--- config.mk ---
export PLATFORM = ihp-sg13g2
export DESIGN_NAME = spi_counter_tx
export DESIGN_NICKNAME = d
export VERILOG_FILES = /design/src/rtl/spi_counter_tx.sv
export SDC_FILE = /design/constraint.sdc
export NUM_CORES = 1
export LEC_CHECK = 0
export BUFFER_PORTS_ARGS = -buffer_cell sg13g2_buf_2
export CAP_MARGIN = 0
export CORE_MARGIN = 20
export CORE_UTILIZATION = 40
export CTS_CLUSTER_DIAMETER = 60
export DETAILED_ROUTE_END_ITERATION = 8
export SLEW_MARGIN = 25
export SYNTH_ARGS = -nofsm -noshare
export SYNTH_HDL_FRONTEND = slang
export SYNTH_SLANG_ARGS = --single-unit
--- constraint.sdc ---
create_clock -name clk -period 1.25 [get_ports clk]
set_clock_uncertainty 0.1 [all_clocks]
set_input_delay 0.125 -clock clk [delete_from_list [all_inputs] [get_ports clk]]
set_output_delay 0.125 -clock clk [all_outputs]
set_load 0.05 [all_outputs]
--- src/rtl/spi_counter_tx.sv ---
// SPI mode-0 transmitter for the 14-bit counter snapshot plus run/clear bits.
// Define SPI_TX_CHECKSUM_EN to append an XOR checksum byte (24-bit frame).
module spi_counter_tx #(
    parameter int CLK_DIV = 4
) (
    input  logic        clk,
    input  logic        reset,
    input  logic [13:0] counter,
    input  logic        i_runstop,
    input  logic        i_clear,
    input  logic        send,
    output logic        busy,
    output logic        done,
    output logic        sclk,
    output logic        mosi,
    output logic        cs_n
);

`ifdef SPI_TX_CHECKSUM_EN
    localparam int N  = 24;
    localparam int BW = 5;
`else
    localparam int N  = 16;
    localparam int BW = 4;
`endif
    localparam int DW = (CLK_DIV > 1) ? $clog2(CLK_DIV) : 1;

    typedef enum logic [1:0] {
        IDLE,
        SHIFT,
        HOLD,
        DONE
    } state_t;

    state_t          state;
    logic [DW-1:0]   div_cnt;
    logic [BW-1:0]   bit_cnt;
    logic [N-1:0]    shreg;
    logic [7:0]      byte0;
    logic [7:0]      byte1;
    logic [N-1:0]    frame;
    logic            div_last;
    logic            bit_last;

    assign byte0 = {i_runstop, i_clear, counter[13:8]};
    assign byte1 = counter[7:0];

`ifdef SPI_TX_CHECKSUM_EN
    assign frame = {byte0, byte1, byte0 ^ byte1};
`else
    assign frame = {byte0, byte1};
`endif

    assign div_last = (div_cnt == DW'(CLK_DIV - 1));
    assign bit_last = (bit_cnt == BW'(N - 1));

    always_ff @(posedge clk) begin
        if (reset) begin
            state   <= IDLE;
            div_cnt <= '0;
            bit_cnt <= '0;
            shreg   <= '0;
            sclk    <= 1'b0;
            mosi    <= 1'b0;
            cs_n    <= 1'b1;
            busy    <= 1'b0;
            done    <= 1'b0;
        end else begin
            done <= 1'b0;
            unique case (state)
                IDLE: begin
                    if (send) begin
                        // MSB goes out now; the rest waits in shreg.
                        shreg   <= frame << 1;
                        mosi    <= frame[N-1];
                        div_cnt <= '0;
                        bit_cnt <= '0;
                        sclk    <= 1'b0;
                        cs_n    <= 1'b0;
                        busy    <= 1'b1;
                        state   <= SHIFT;
                    end
                end
                SHIFT: begin
                    if (div_last) begin
                        div_cnt <= '0;
                        sclk    <= ~sclk;
                        if (sclk) begin
                            if (bit_last) begin
                                state <= HOLD;
                            end else begin
                                bit_cnt <= bit_cnt + 1'b1;
                                mosi    <= shreg[N-1];
                                shreg   <= shreg << 1;
                            end
                        end
                    end else begin
                        div_cnt <= div_cnt + 1'b1;
                    end
                end
                HOLD: begin
                    if (div_last) begin
                        div_cnt <= '0;
                        cs_n    <= 1'b1;
                        busy    <= 1'b0;
                        done    <= 1'b1;
                        mosi    <= 1'b0;
                        state   <= DONE;
                    end else begin
                        div_cnt <= div_cnt + 1'b1;
                    end
                end
                DONE: begin
                    state <= IDLE;
                end
                default: begin
                    state <= IDLE;
                end
            endcase
        end
    end

endmodule
# After elaboration in Yosys (flattened, before gate mapping)
# Index checks and enable logic that the tools add are counted.
[totals]
regBits = 29
inputBits = 19
output_inout_bits = 5
word_cells = 70
[op_classes]
add_sub_neg = 2
eq_ne = 11
muxes = 33
n_bitwise = 2
n_reduce_logical = 13
[op_table]
columns = ["op", "count"]
rows = [
  ["16-bit 2-to-1 mux", 4],
  ["16-bit one-hot mux with 2 select lines", 1],
  ["4-bit 2-to-1 mux", 4],
  ["2-bit 2-to-1 mux", 7],
  ["2-bit != test, second input constant", 6],
  ["1-bit 2-to-1 mux", 10],
  ["5-bit AND reduction", 2],
  ["2-bit one-hot mux with 4 select lines", 1],
  ["4-bit one-hot mux with 2 select lines", 1],
  ["2-bit equality test, second input constant", 3],
  ["1-bit one-hot mux with 2 select lines", 3],
  ["3-bit AND reduction", 2],
  ["6-bit AND reduction", 1],
  ["2-bit nonzero test", 3],
  ["4-bit by 1-bit adder with 4-bit output, second input constant", 1],
  ["4-bit equality test, second input constant", 1],
  ["2-bit one-hot mux with 2 select lines", 1],
  ["2-bit OR reduction", 2],
  ["1-bit one-hot mux with 3 select lines", 1],
  ["3-bit nonzero test", 1],
  ["2-bit by 1-bit adder with 2-bit output, second input constant", 1],
  ["2-bit by 1-bit equality test with 1-bit output, second input constant", 1],
  ["2-bit logical NOT", 1],
  ["1-bit NOT", 2],
  ["2-bit AND reduction", 1],
]

# Depth between registers and ports, before layout
# Gate-level depths: netlist (run 1).
[depth]
word_depth = 5
ltp_mapped = 7

# Least setup slack after synthesis (run 1)
# No wires, ideal clock.
[synth_path]
path_type = "reg2reg"
start = "register sclk"
end = "register shreg[12]"
setup_time_ns = 0.122
arrival_time_ns = 1.023
path_slack_ns = 0.005
path_stages_with_launch = 7
path_cell_list = "dfrbpq_1 > and4_1 > a21oi_2 > buf_8 > nor2_2 > buf_8 > o21ai_1"
[synth_between]
elab_chain_len = 2
[synth_lines]
columns = ["element", "line", "source"]
rows = [
  ["from (decl)", "14", "output logic sclk,"],
  ["from (signal assigned)", "87", "sclk <= ~sclk;"],
  ["2-bit != test (no source line)", "-", ""],
  ["5-bit AND reduction (no source line)", "-", ""],
  ["to (signal assigned)", "74", "shreg <= frame << 1;"],
  ["to (signal assigned)", "94", "shreg <= shreg << 1;"],
  ["to (decl)", "38", "logic [N-1:0] shreg;"],
]
# No other way between the ends.
# A chain may end at the register's enable or synchronous reset.

# Worst setup path in the final report (run 1)
[layout_path]
start = "register div_cnt[0]"
end = "register shreg[10]"
[layout_between]
elab_chain_len = 3
[layout_lines]
columns = ["element", "line", "source"]
rows = [
  ["from (decl)", "36", "logic [DW-1:0] div_cnt;"],
  ["from (signal assigned)", "98", "div_cnt <= div_cnt + 1'b1;"],
  ["from (signal assigned)", "110", "div_cnt <= div_cnt + 1'b1;"],
  ["2-bit equality test", "54", "assign div_last = (div_cnt == DW'(CLK_DIV - 1));"],
  ["2-bit != test (no source line)", "-", ""],
  ["5-bit AND reduction (no source line)", "-", ""],
]
# No other way between the ends.

==> impl_metrics.ini, run 1 <==
[grt]
gr-total-overflow = 0
grtUsageTotal_pct = 4.84
antenna_found_initial = 0
grt_max_degree = 9
grt_pass1_wl_um = 8660
grt_pass1_vias = 1506

[finish]
antennaDiodeCount = 0
final_layout_size_suffix_gt1_share_pct = 15.6
multi_input_area_mm2 = 0.00135
regArea_mm2 = 0.00137
n_fill_cell = 414
syn_to_final_growth_pct = 20.1
fin_nets = 277
fin_cells = 256

[worst_setup_path]
path_class = flip-flop to flip-flop
worstSetupStartpointType = flip-flop
crit_path_end_kind = flip-flop
rr_worst_depth = 6
reg2reg_slack_ns = 0.06
required_ns = 1.21
cp_max_fo = 6
r2r_end = shreg[10]
reg2reg_from = div_cnt[0]
critPathArrivalTime_ns = 1.15
startpoint = div_cnt[0]

[clock_network]
clkSlewWorstSetupHoldPaths_ns = 0.05
numCtsBuffers = 5
clock_sinks = 28
cts-root-buf = buf_4
postCtsHoldBufs = 0
cts_tree = done
cts_max_level = 2
clk_path_buf_depth = 2
clk_latency_ns = 0.20

[floorplanning]
fp-row-count = 21
die_y_um = 125
ioPinCount = 24
coreArea_mm2 = 0.00674
start_util_pct = 43.3
die_area_mm2 = 0.0157
tap_cells = 0
die_w_um = 125

[routing]
antenna_left = 0
viasPerCell = 5.52
post-route-drc-count = 0
firstDrtPassIters = 4
wl_per_cell_um = 21.0
drt_wl_total_um = 5380
dr_total_vias = 1414
drt_iter0_markers = 54

[power]
switching_power_w = 0.000312
internal_power_w = 0.00150
power_frac_comb_pct = 11.3
seqPwrFrac_pct = 70.5
peakVddDrop_mv = 4.28
power_leakage_nw = 213
p_sw_share_pct = 17.2
p_per_area_mw_per_mm2 = 518
p_clk_share_pct = 18.2

[placed_design]
dpl_worst_slack_ns = 0.0652
place.gp.congestion = 0.473
hpwlAfterDp_um = 4220
dp.cells = 248
portBuffers = 23

[job]
drv_cap = 0

[min_path]
hold_path_class = primary input to flip-flop
min_to = shreg[1]
worstHoldStart = counter[0]
min_path_cells = 3

[sta]
drv_fanout = 0
hold_viol = 0
worst_slew_margin_rel_pct = 93.1
drv_slew = 0
period_share_pct = 95.3
setup_ws_ns = 0.0593
worstMarginPinSlew_ns = 0.173
min_period_ns = 1.19
fmax_ghz = 0.840
finalSetupViolCount = 0
rsz0062_at_grt = true
fin_tns_setup_ns = 0

[synth]
yosysTopAreaCell = dfrbpq_1
synth_area_mm2 = 0.00292
synthFlopType = dfrbpq_1
synth_warnings = 1
syn_inst = 183
ys_seq_area_share_pct = 47.0
synth.avg_cell_area_um2 = 15.9
synth_seq_cells = 28
synthTopCellsByArea = dfrbpq_1 (47%), a21oi_1 (8.1%), o21ai_1 (7.2%)
post-synth-top-count-cell = dfrbpq_1
synth_top_cell_area_share_pct = 47.0
yosys-top-cells-count = dfrbpq_1 (28), a21oi_1 (26), o21ai_1 (23)
yosysUniqueCellTypes = 29

[status]
status = finished clean
==> what timing repair did <==
action	in CTS	in global routing
gates resized for setup	0	3
setup buffers	0	3
endpoints found under the setup margin	0	7
==> sequential cells by signal, indices dropped and copies added, names as in the netlist <==
signal   count
done         1
busy         1
cs_n         1
sclk         1
shreg       15
div_cnt      2
mosi         1
state        2
bit_cnt      4
==> cells in the final DEF, fill, tap and decap left out, types with 2 or more instances in the layout <==
cell type / synthesis / final
tiehi: 1 / 28
nor3_1: 5 / 5
buf_1: 7 / 27
nor2_1: 6 / 6
buf_4: 2 / 6
inv_1: 4 / 4
o21ai_1: 23 / 23
mux2_1: 2 / 2
nand2_1: 7 / 7
dfrbpq_1: 28 / 27
or4_1: 14 / 14
and2_1: 15 / 15
a21oi_1: 26 / 26
nand2b_1: 18 / 18
nor4_1: 2 / 2
nand4_1: 2 / 2
buf_2: 4 / 27
a221oi_1: 3 / 3
nand3_1: 3 / 3
==> logic make-up (layout without fill, tap and decap cells) <==
group	count (synthesis)	count (layout)	share of synthesized area (%)
flops	28	28	47.0
compound gates	54	54	17.7
other cells	1	28	0.249
simple gates	76	76	26.1
xor+xnor	1	1	0.498
buf+inv	20	66	6.59
mux	3	3	1.93
==> layer usage <==
layer | track usage (%) | vias to the layer above | wire (µm)
Metal1 | - | 793 | -
Metal2 | 11.8 | 595 | 2810
Metal3 | 7.98 | 24 | 2410
Metal4 | 0 | 2 | 154
Metal5 | 0 | - | 3
==> how the worst max path moves through the flow <==
| stage | cells past startpoint | to |
|---|---|---|
| 3_5_place_dp | 5 | bit_cnt[2] |
| 6_report | 6 | shreg[10] |
| 4_1_cts | 5 | bit_cnt[2] |
| 5_1_grt | 5 | shreg[9] |
| 2_1_floorplan | 6 | shreg[12] |
| 3_3_place_gp | 5 | mosi |
==> per-stage QoR <==
| step | total power, W | cell area [µm²] | hold WS, ns | utilization (%) |
|---|---|---|---|---|
| after floorplan | 0.00144 | 3110 | 0.139 | - |
| after global placement | 0.00149 | 3390 | 0.188 | 50.2 |
| after detailed placement | 0.00149 | 3390 | 0.191 | 50.2 |
| after CTS | 0.00182 | 3460 | 0.0296 | 51.3 |
| after global routing | 0.00189 | 3500 | 0.0353 | 52.0 |
| final | 0.00181 | 3500 | 0.0400 | 52.0 |
==> power by group through the flow <==
stage               Sequential [W]  Clock [W]  Combinational, W
floorplan                  0.00130          0          0.000132
global placement           0.00129          0          0.000196
detailed placement         0.00130          0          0.000197
CTS                        0.00128   0.000346          0.000198
global route               0.00128   0.000381          0.000229
finish                     0.00128   0.000331          0.000205
==> worst max-delay path: stages, from the launching register on <==
cell and delay, ns:
dfrbpq_1 0.24, and4_1 0.18, a21oi_2 0.12, buf_8 0.11, buf_4 0.08, or4_1 0.19, o21ai_1 0.04
==> cell type report <==
type	instances	share of cell area [%]
Tie cell	28	5.80
Multi-Input combinational cell	134	38.4
Clock buffer	5	2.07
Sequential cell	28	39.2
Inverter	5	0.829
Timing Repair Buffer	56	13.7
(Power assumes the default switching activity.)
==> inputs of run 2 (changes only) <==
Settings changed: ABC_AREA set to 1, CORE_ASPECT_RATIO set to 2.
==> impl_metrics.ini, run 2 <==
[routing]
wl_metal2_um = 3110
dr_wl_metal4_um = 83
drt_wl_total_um = 5070
wl_per_cell_um = 17.7
post-route-drc-count = 0
wl_metal3_um = 1890
drt_iter0_markers = 40
viasPerCell = 4.97
firstDrtPassIters = 4
dr_total_vias = 1421
antenna_left = 0

[placed_design]
portBuffers = 23
hpwlAfterDp_um = 4110
dp.cells = 281
place.gp.congestion = 0.498

[synth]
synth_top_cell_area_share_pct = 43.9
synthTopCellsByArea = dfrbpq_1 (44%), nand2_2 (7.7%), nor2_1 (6.7%)
syn_inst = 218
yosys-top-cells-count = nor2_1 (29), dfrbpq_1 (28), nand2_1 (25)
yosysTopAreaCell = dfrbpq_1
ys_seq_area_share_pct = 43.9
synthFlopType = dfrbpq_1
yosysUniqueCellTypes = 25
post-synth-top-count-cell = nor2_1
synth_seq_cells = 28
synth_area_mm2 = 0.00312
synth_warnings = 1
synth.avg_cell_area_um2 = 14.3

[sta]
worstMarginPinSlew_ns = 0.150
fmax_ghz = 0.889
period_share_pct = 89.9
worst_slew_margin_rel_pct = 94.0
finalSetupViolCount = 0
drv_slew = 0
drv_fanout = 0
min_period_ns = 1.12
hold_viol = 0
fin_tns_setup_ns = 0
rsz0062_at_grt = false
holdWs_ns = 0.0188

[status]
status = finished clean

[worst_setup_path]
required_ns = 1.23
cp_max_fo = 8
reg2reg_from = state[0]
r2r_end = shreg[14]
reg2reg_slack_ns = 0.13
critPathArrivalTime_ns = 1.11
path_class = flip-flop to flip-flop
crit_path_end_kind = flip-flop
worstSetupStartpointType = flip-flop
rr_worst_depth = 8
slowest_stage = dfrbpq_2
timing.critical_path.cells = nand3_1 > a21oi_2 > nand3_1 > buf_8 > buf_2 > nand2_2 > nand2_1 > nor2_2
critical_path.max_stage_delay_ns = 0.23
cp_common_cell = nand3_1
startpoint = state[0]

[min_path]
min_path_cells = 2
worstHoldStart = reset
hold_path_class = primary input to flip-flop
min_to = shreg[1]

[grt]
grt_pass1_vias = 1385
use_metal2_pct = 13.1
grt_use_metal3_pct = 5.98
grt_pass1_wl_um = 8240
grtUsageTotal_pct = 4.50
grt_max_degree = 9
antenna_found_initial = 0
grt_use_metal4_pct = 0.0596
gr-total-overflow = 0
busiest_layer = Metal2

[clock_network]
numCtsBuffers = 5
clock_sinks = 28
clkSlewWorstSetupHoldPaths_ns = 0.05
clk_latency_ns = 0.20
clk_path_buf_depth = 2
cts_max_level = 2
postCtsSetupBuffers = 0
cts_tree = done
cts-root-buf = buf_4

[floorplanning]
start_util_pct = 41.7
die_area_mm2 = 0.0169
coreArea_mm2 = 0.00749
fp-row-count = 32
ioPinCount = 24
tap_cells = 0
die_y_um = 165
die_w_um = 102

[finish]
largestRegisters = shreg: 15 flops, bit_cnt: 4 flops
final_cell_mix = nor2_1 (28), tiehi (28), buf_2 (28), dfrbpq_1 (26), nand2_1 (25)
fin_cells = 286
largest_register_ffs = 15
final_layout_size_suffix_gt1_share_pct = 33.2
largest-register = shreg
n_fill_cell = 474
antennaDiodeCount = 0
syn_to_final_growth_pct = 17.5
multi_input_area_mm2 = 0.00146
regArea_mm2 = 0.00138
fin_nets = 307

[power]
power_leakage_nw = 252
power_w = 0.00292
peakVddDrop_mv = 7.45
p_per_area_mw_per_mm2 = 795

[job]
drv_cap = 0
-- run 2: cell types whose count changed after synthesis, sizes merged, moves of 5 or more --
cell / delta
nor2b: +17
inv: +20
o21ai: -17
nand2b: -15
nand2: +40
nor3: -5
buf: -7
or4: -14
and2: -14
nor2: +38
-- run 2: cell families after synthesis --
kind of cell	share of synthesized area [%]
AND/OR/NAND/NOR	37.4
buffers and inverters	9.36
flip-flops	43.9
AO/OA/AOI/OAI	9.06
other	0.232
-- run 2: repair_timing --
item / 4_1_cts / 5_1_grt
endpoints found under the hold margin: 0 / 0
resized for setup: 0 / 7
endpoints found under the setup margin: 0 / 16
hold buffers: 0 / 0
-- run 2: layout make-up --
cell class / count / share of cell area, %
inverters: 25 / 3.96
flip-flops and latches: 28 / 37.5
clock buffers: 5 / 1.98
tie cells: 28 / 5.54
repair buffers: 44 / 11.4
multi-input cells: 156 / 39.7
-- run 2: metal layers --
metal	vias up	share of wire, %
Metal4	0	1.6
Metal5	-	0
Metal2	584	61
Metal1	807	-
Metal3	30	37
-- run 2: per-stage QoR --
step	utilization (%)	area [µm²]	worst slack (ns)
after floorplan	-	3320	0.103
after global placement	47.7	3570	0.0673
after detailed placement	47.7	3570	0.0529
after CTS	48.7	3650	0.0274
after global routing	49.0	3670	0.0204
final	49.0	3670	0.126
-- run 2: critical path: cells and delay by family, from the launching register on --
| family | cells | cell delay (ns) |
|---|---|---|
| AOI/OAI and AO/OA | 1 | 0.09 |
| DFF | 1 | 0.23 |
| buffers and inverters | 2 | 0.23 |
| and+or+nand+nor | 5 | 0.36 |
-- run 2: power breakdown --
group	internal [W]	total, W	switching (W)
Sequential	0.00148	0.00154	0.0000577
Clock	0.000148	0.000337	0.000188
Combinational	0.000449	0.00104	0.000591
-- run 2: worst max-delay path by stage --
stage,cells after the start,to
floorplan,8,shreg[10]
global placement,9,shreg[14]
detailed placement,8,shreg[14]
CTS,8,shreg[14]
global route,9,shreg[8]
finish,8,shreg[14]
==> inputs of run 3 (changes only) <==
Settings changed: CELL_PAD_IN_SITES_DETAIL_PLACEMENT set to 0, CELL_PAD_IN_SITES_GLOBAL_PLACEMENT set to 1, PLACE_DENSITY_LB_ADDON set to 0.1.
==> impl_metrics.ini, run 3 (synthesized netlist as in run 2, its figures left out) <==
[sta]
worst_slew_margin_rel_pct = 93.8
period_share_pct = 96.9
worstMarginPinSlew_ns = 0.157
drv_fanout = 0
fin_tns_setup_ns = 0
hold_viol = 0
drv_slew = 0
min_period_ns = 1.21
finalSetupViolCount = 0
fmax_ghz = 0.825

[finish]
final_cell_mix = nor2_1 (29), tiehi (28), buf_2 (27), nand2_1 (25), dfrbpq_1 (24)
largestRegisters = shreg: 15 flops, bit_cnt: 4 flops
n_fill_cell = 494
largest_register_ffs = 15
fin_nets = 311
finish.utilization_pct = 49.7
syn_to_final_growth_pct = 19.2
largest-register = shreg
layout_commonest_cell = nor2_1
fin_cells = 290
final_layout_size_suffix_gt1_share_pct = 33.1
antennaDiodeCount = 0

[min_path]
hold_path_class = primary input to flip-flop

[power]
power_leakage_nw = 244
peakVddDrop_mv = 9.16
p_per_area_mw_per_mm2 = 796

[routing]
firstDrtPassIters = 4
post-route-drc-count = 0
antenna_left = 0
dr_total_vias = 1422
drt_iter0_markers = 35
viasPerCell = 4.90
drt_wl_total_um = 5270
wl_per_cell_um = 18.2

[floorplanning]
fp-row-count = 32
die_y_um = 165
ioPinCount = 24
coreArea_mm2 = 0.00749
die_area_mm2 = 0.0169
tap_cells = 0
die_w_um = 102
start_util_pct = 41.7

[clock_network]
postCtsHoldBufs = 0
clk_path_buf_depth = 2
clkSlewWorstSetupHoldPaths_ns = 0.05
clock_sinks = 28
cts_max_level = 2
cts_tree = done
clk_latency_ns = 0.20
cts-root-buf = buf_4
numCtsBuffers = 5

[status]
status = finished clean

[grt]
antenna_found_initial = 0
gr-total-overflow = 0
grt_pass1_wl_um = 8350
grt_pass1_vias = 1403
grt_max_degree = 9
grtUsageTotal_pct = 4.62

[worst_setup_path]
worstSetupStartpointType = flip-flop
cp_max_fo = 8
required_ns = 1.23
crit_path_end_kind = flip-flop
path_class = flip-flop to flip-flop
critPathArrivalTime_ns = 1.19

[placed_design]
hpwlAfterDp_um = 4160
portBuffers = 23
dp.cells = 279
place.gp.congestion = 0.481

[job]
drv_cap = 0
-- run 3: metal layers --
metal	vias up	wire, µm	track usage (%)
Metal2	590	3270	13.8
Metal1	817	-	-
Metal5	-	0	0
Metal3	15	1930	5.94
Metal4	0	70	0
-- run 3: final cells by class --
class / count / area, µm² / share of cell area [%]
clock buffers: 5 / 72.6 / 1.95
inverters: 25 / 145 / 3.90
multi-input cells: 156 / 1450 / 39.0
flip-flops and latches: 28 / 1380 / 37.1
tie cells: 28 / 203 / 5.46
repair buffers: 48 / 470 / 12.6
-- run 3: path summary, 6_finish.rpt --
check        cells after the start         to      from  slack [ns]
max                              9  shreg[13]  state[0]        0.04
min reg2reg                      2       cs_n      cs_n        0.21
max reg2reg                      9  shreg[13]  state[0]        0.04
min                              2   shreg[1]     reset        0.01
-- run 3: timing repair --
item | in CTS | in global routing
endpoints found under the setup margin | 0 | 14
gates resized for setup | 0 | 5
setup buffers | 0 | 6
endpoints found under the hold margin | 0 | 0
-- run 3: worst max-delay path, cell delays in order, from the launching register on --
cell and delay (ns):
dfrbpq_2 0.23, nand3_1 0.11, a21oi_2 0.09, nand3_1 0.14, buf_1 0.11, buf_8 0.10, buf_8 0.08, nand2_2 0.03
nand2_1 0.06, nor2_2 0.05
-- run 3: where the power goes --
group / switching (W) / internal, W
clock network: 0.000189 / 0.000148
logic: 0.000591 / 0.000483
registers: 0.0000646 / 0.00149
total: 0.000844 / 0.00212
-- run 3: stage by stage --
stage	setup WS, ns	cell area [µm²]	hold slack, ns	power, W
floorplan	0.103	3320	0.0749	0.00240
global placement	0.0385	3590	0.183	0.00261
detailed placement	0.0581	3590	0.191	0.00261
CTS	0.0323	3660	0.00328	0.00296
global route	-0.0290	3720	0.00336	0.00315
finish	0.0386	3720	0.0111	0.00296
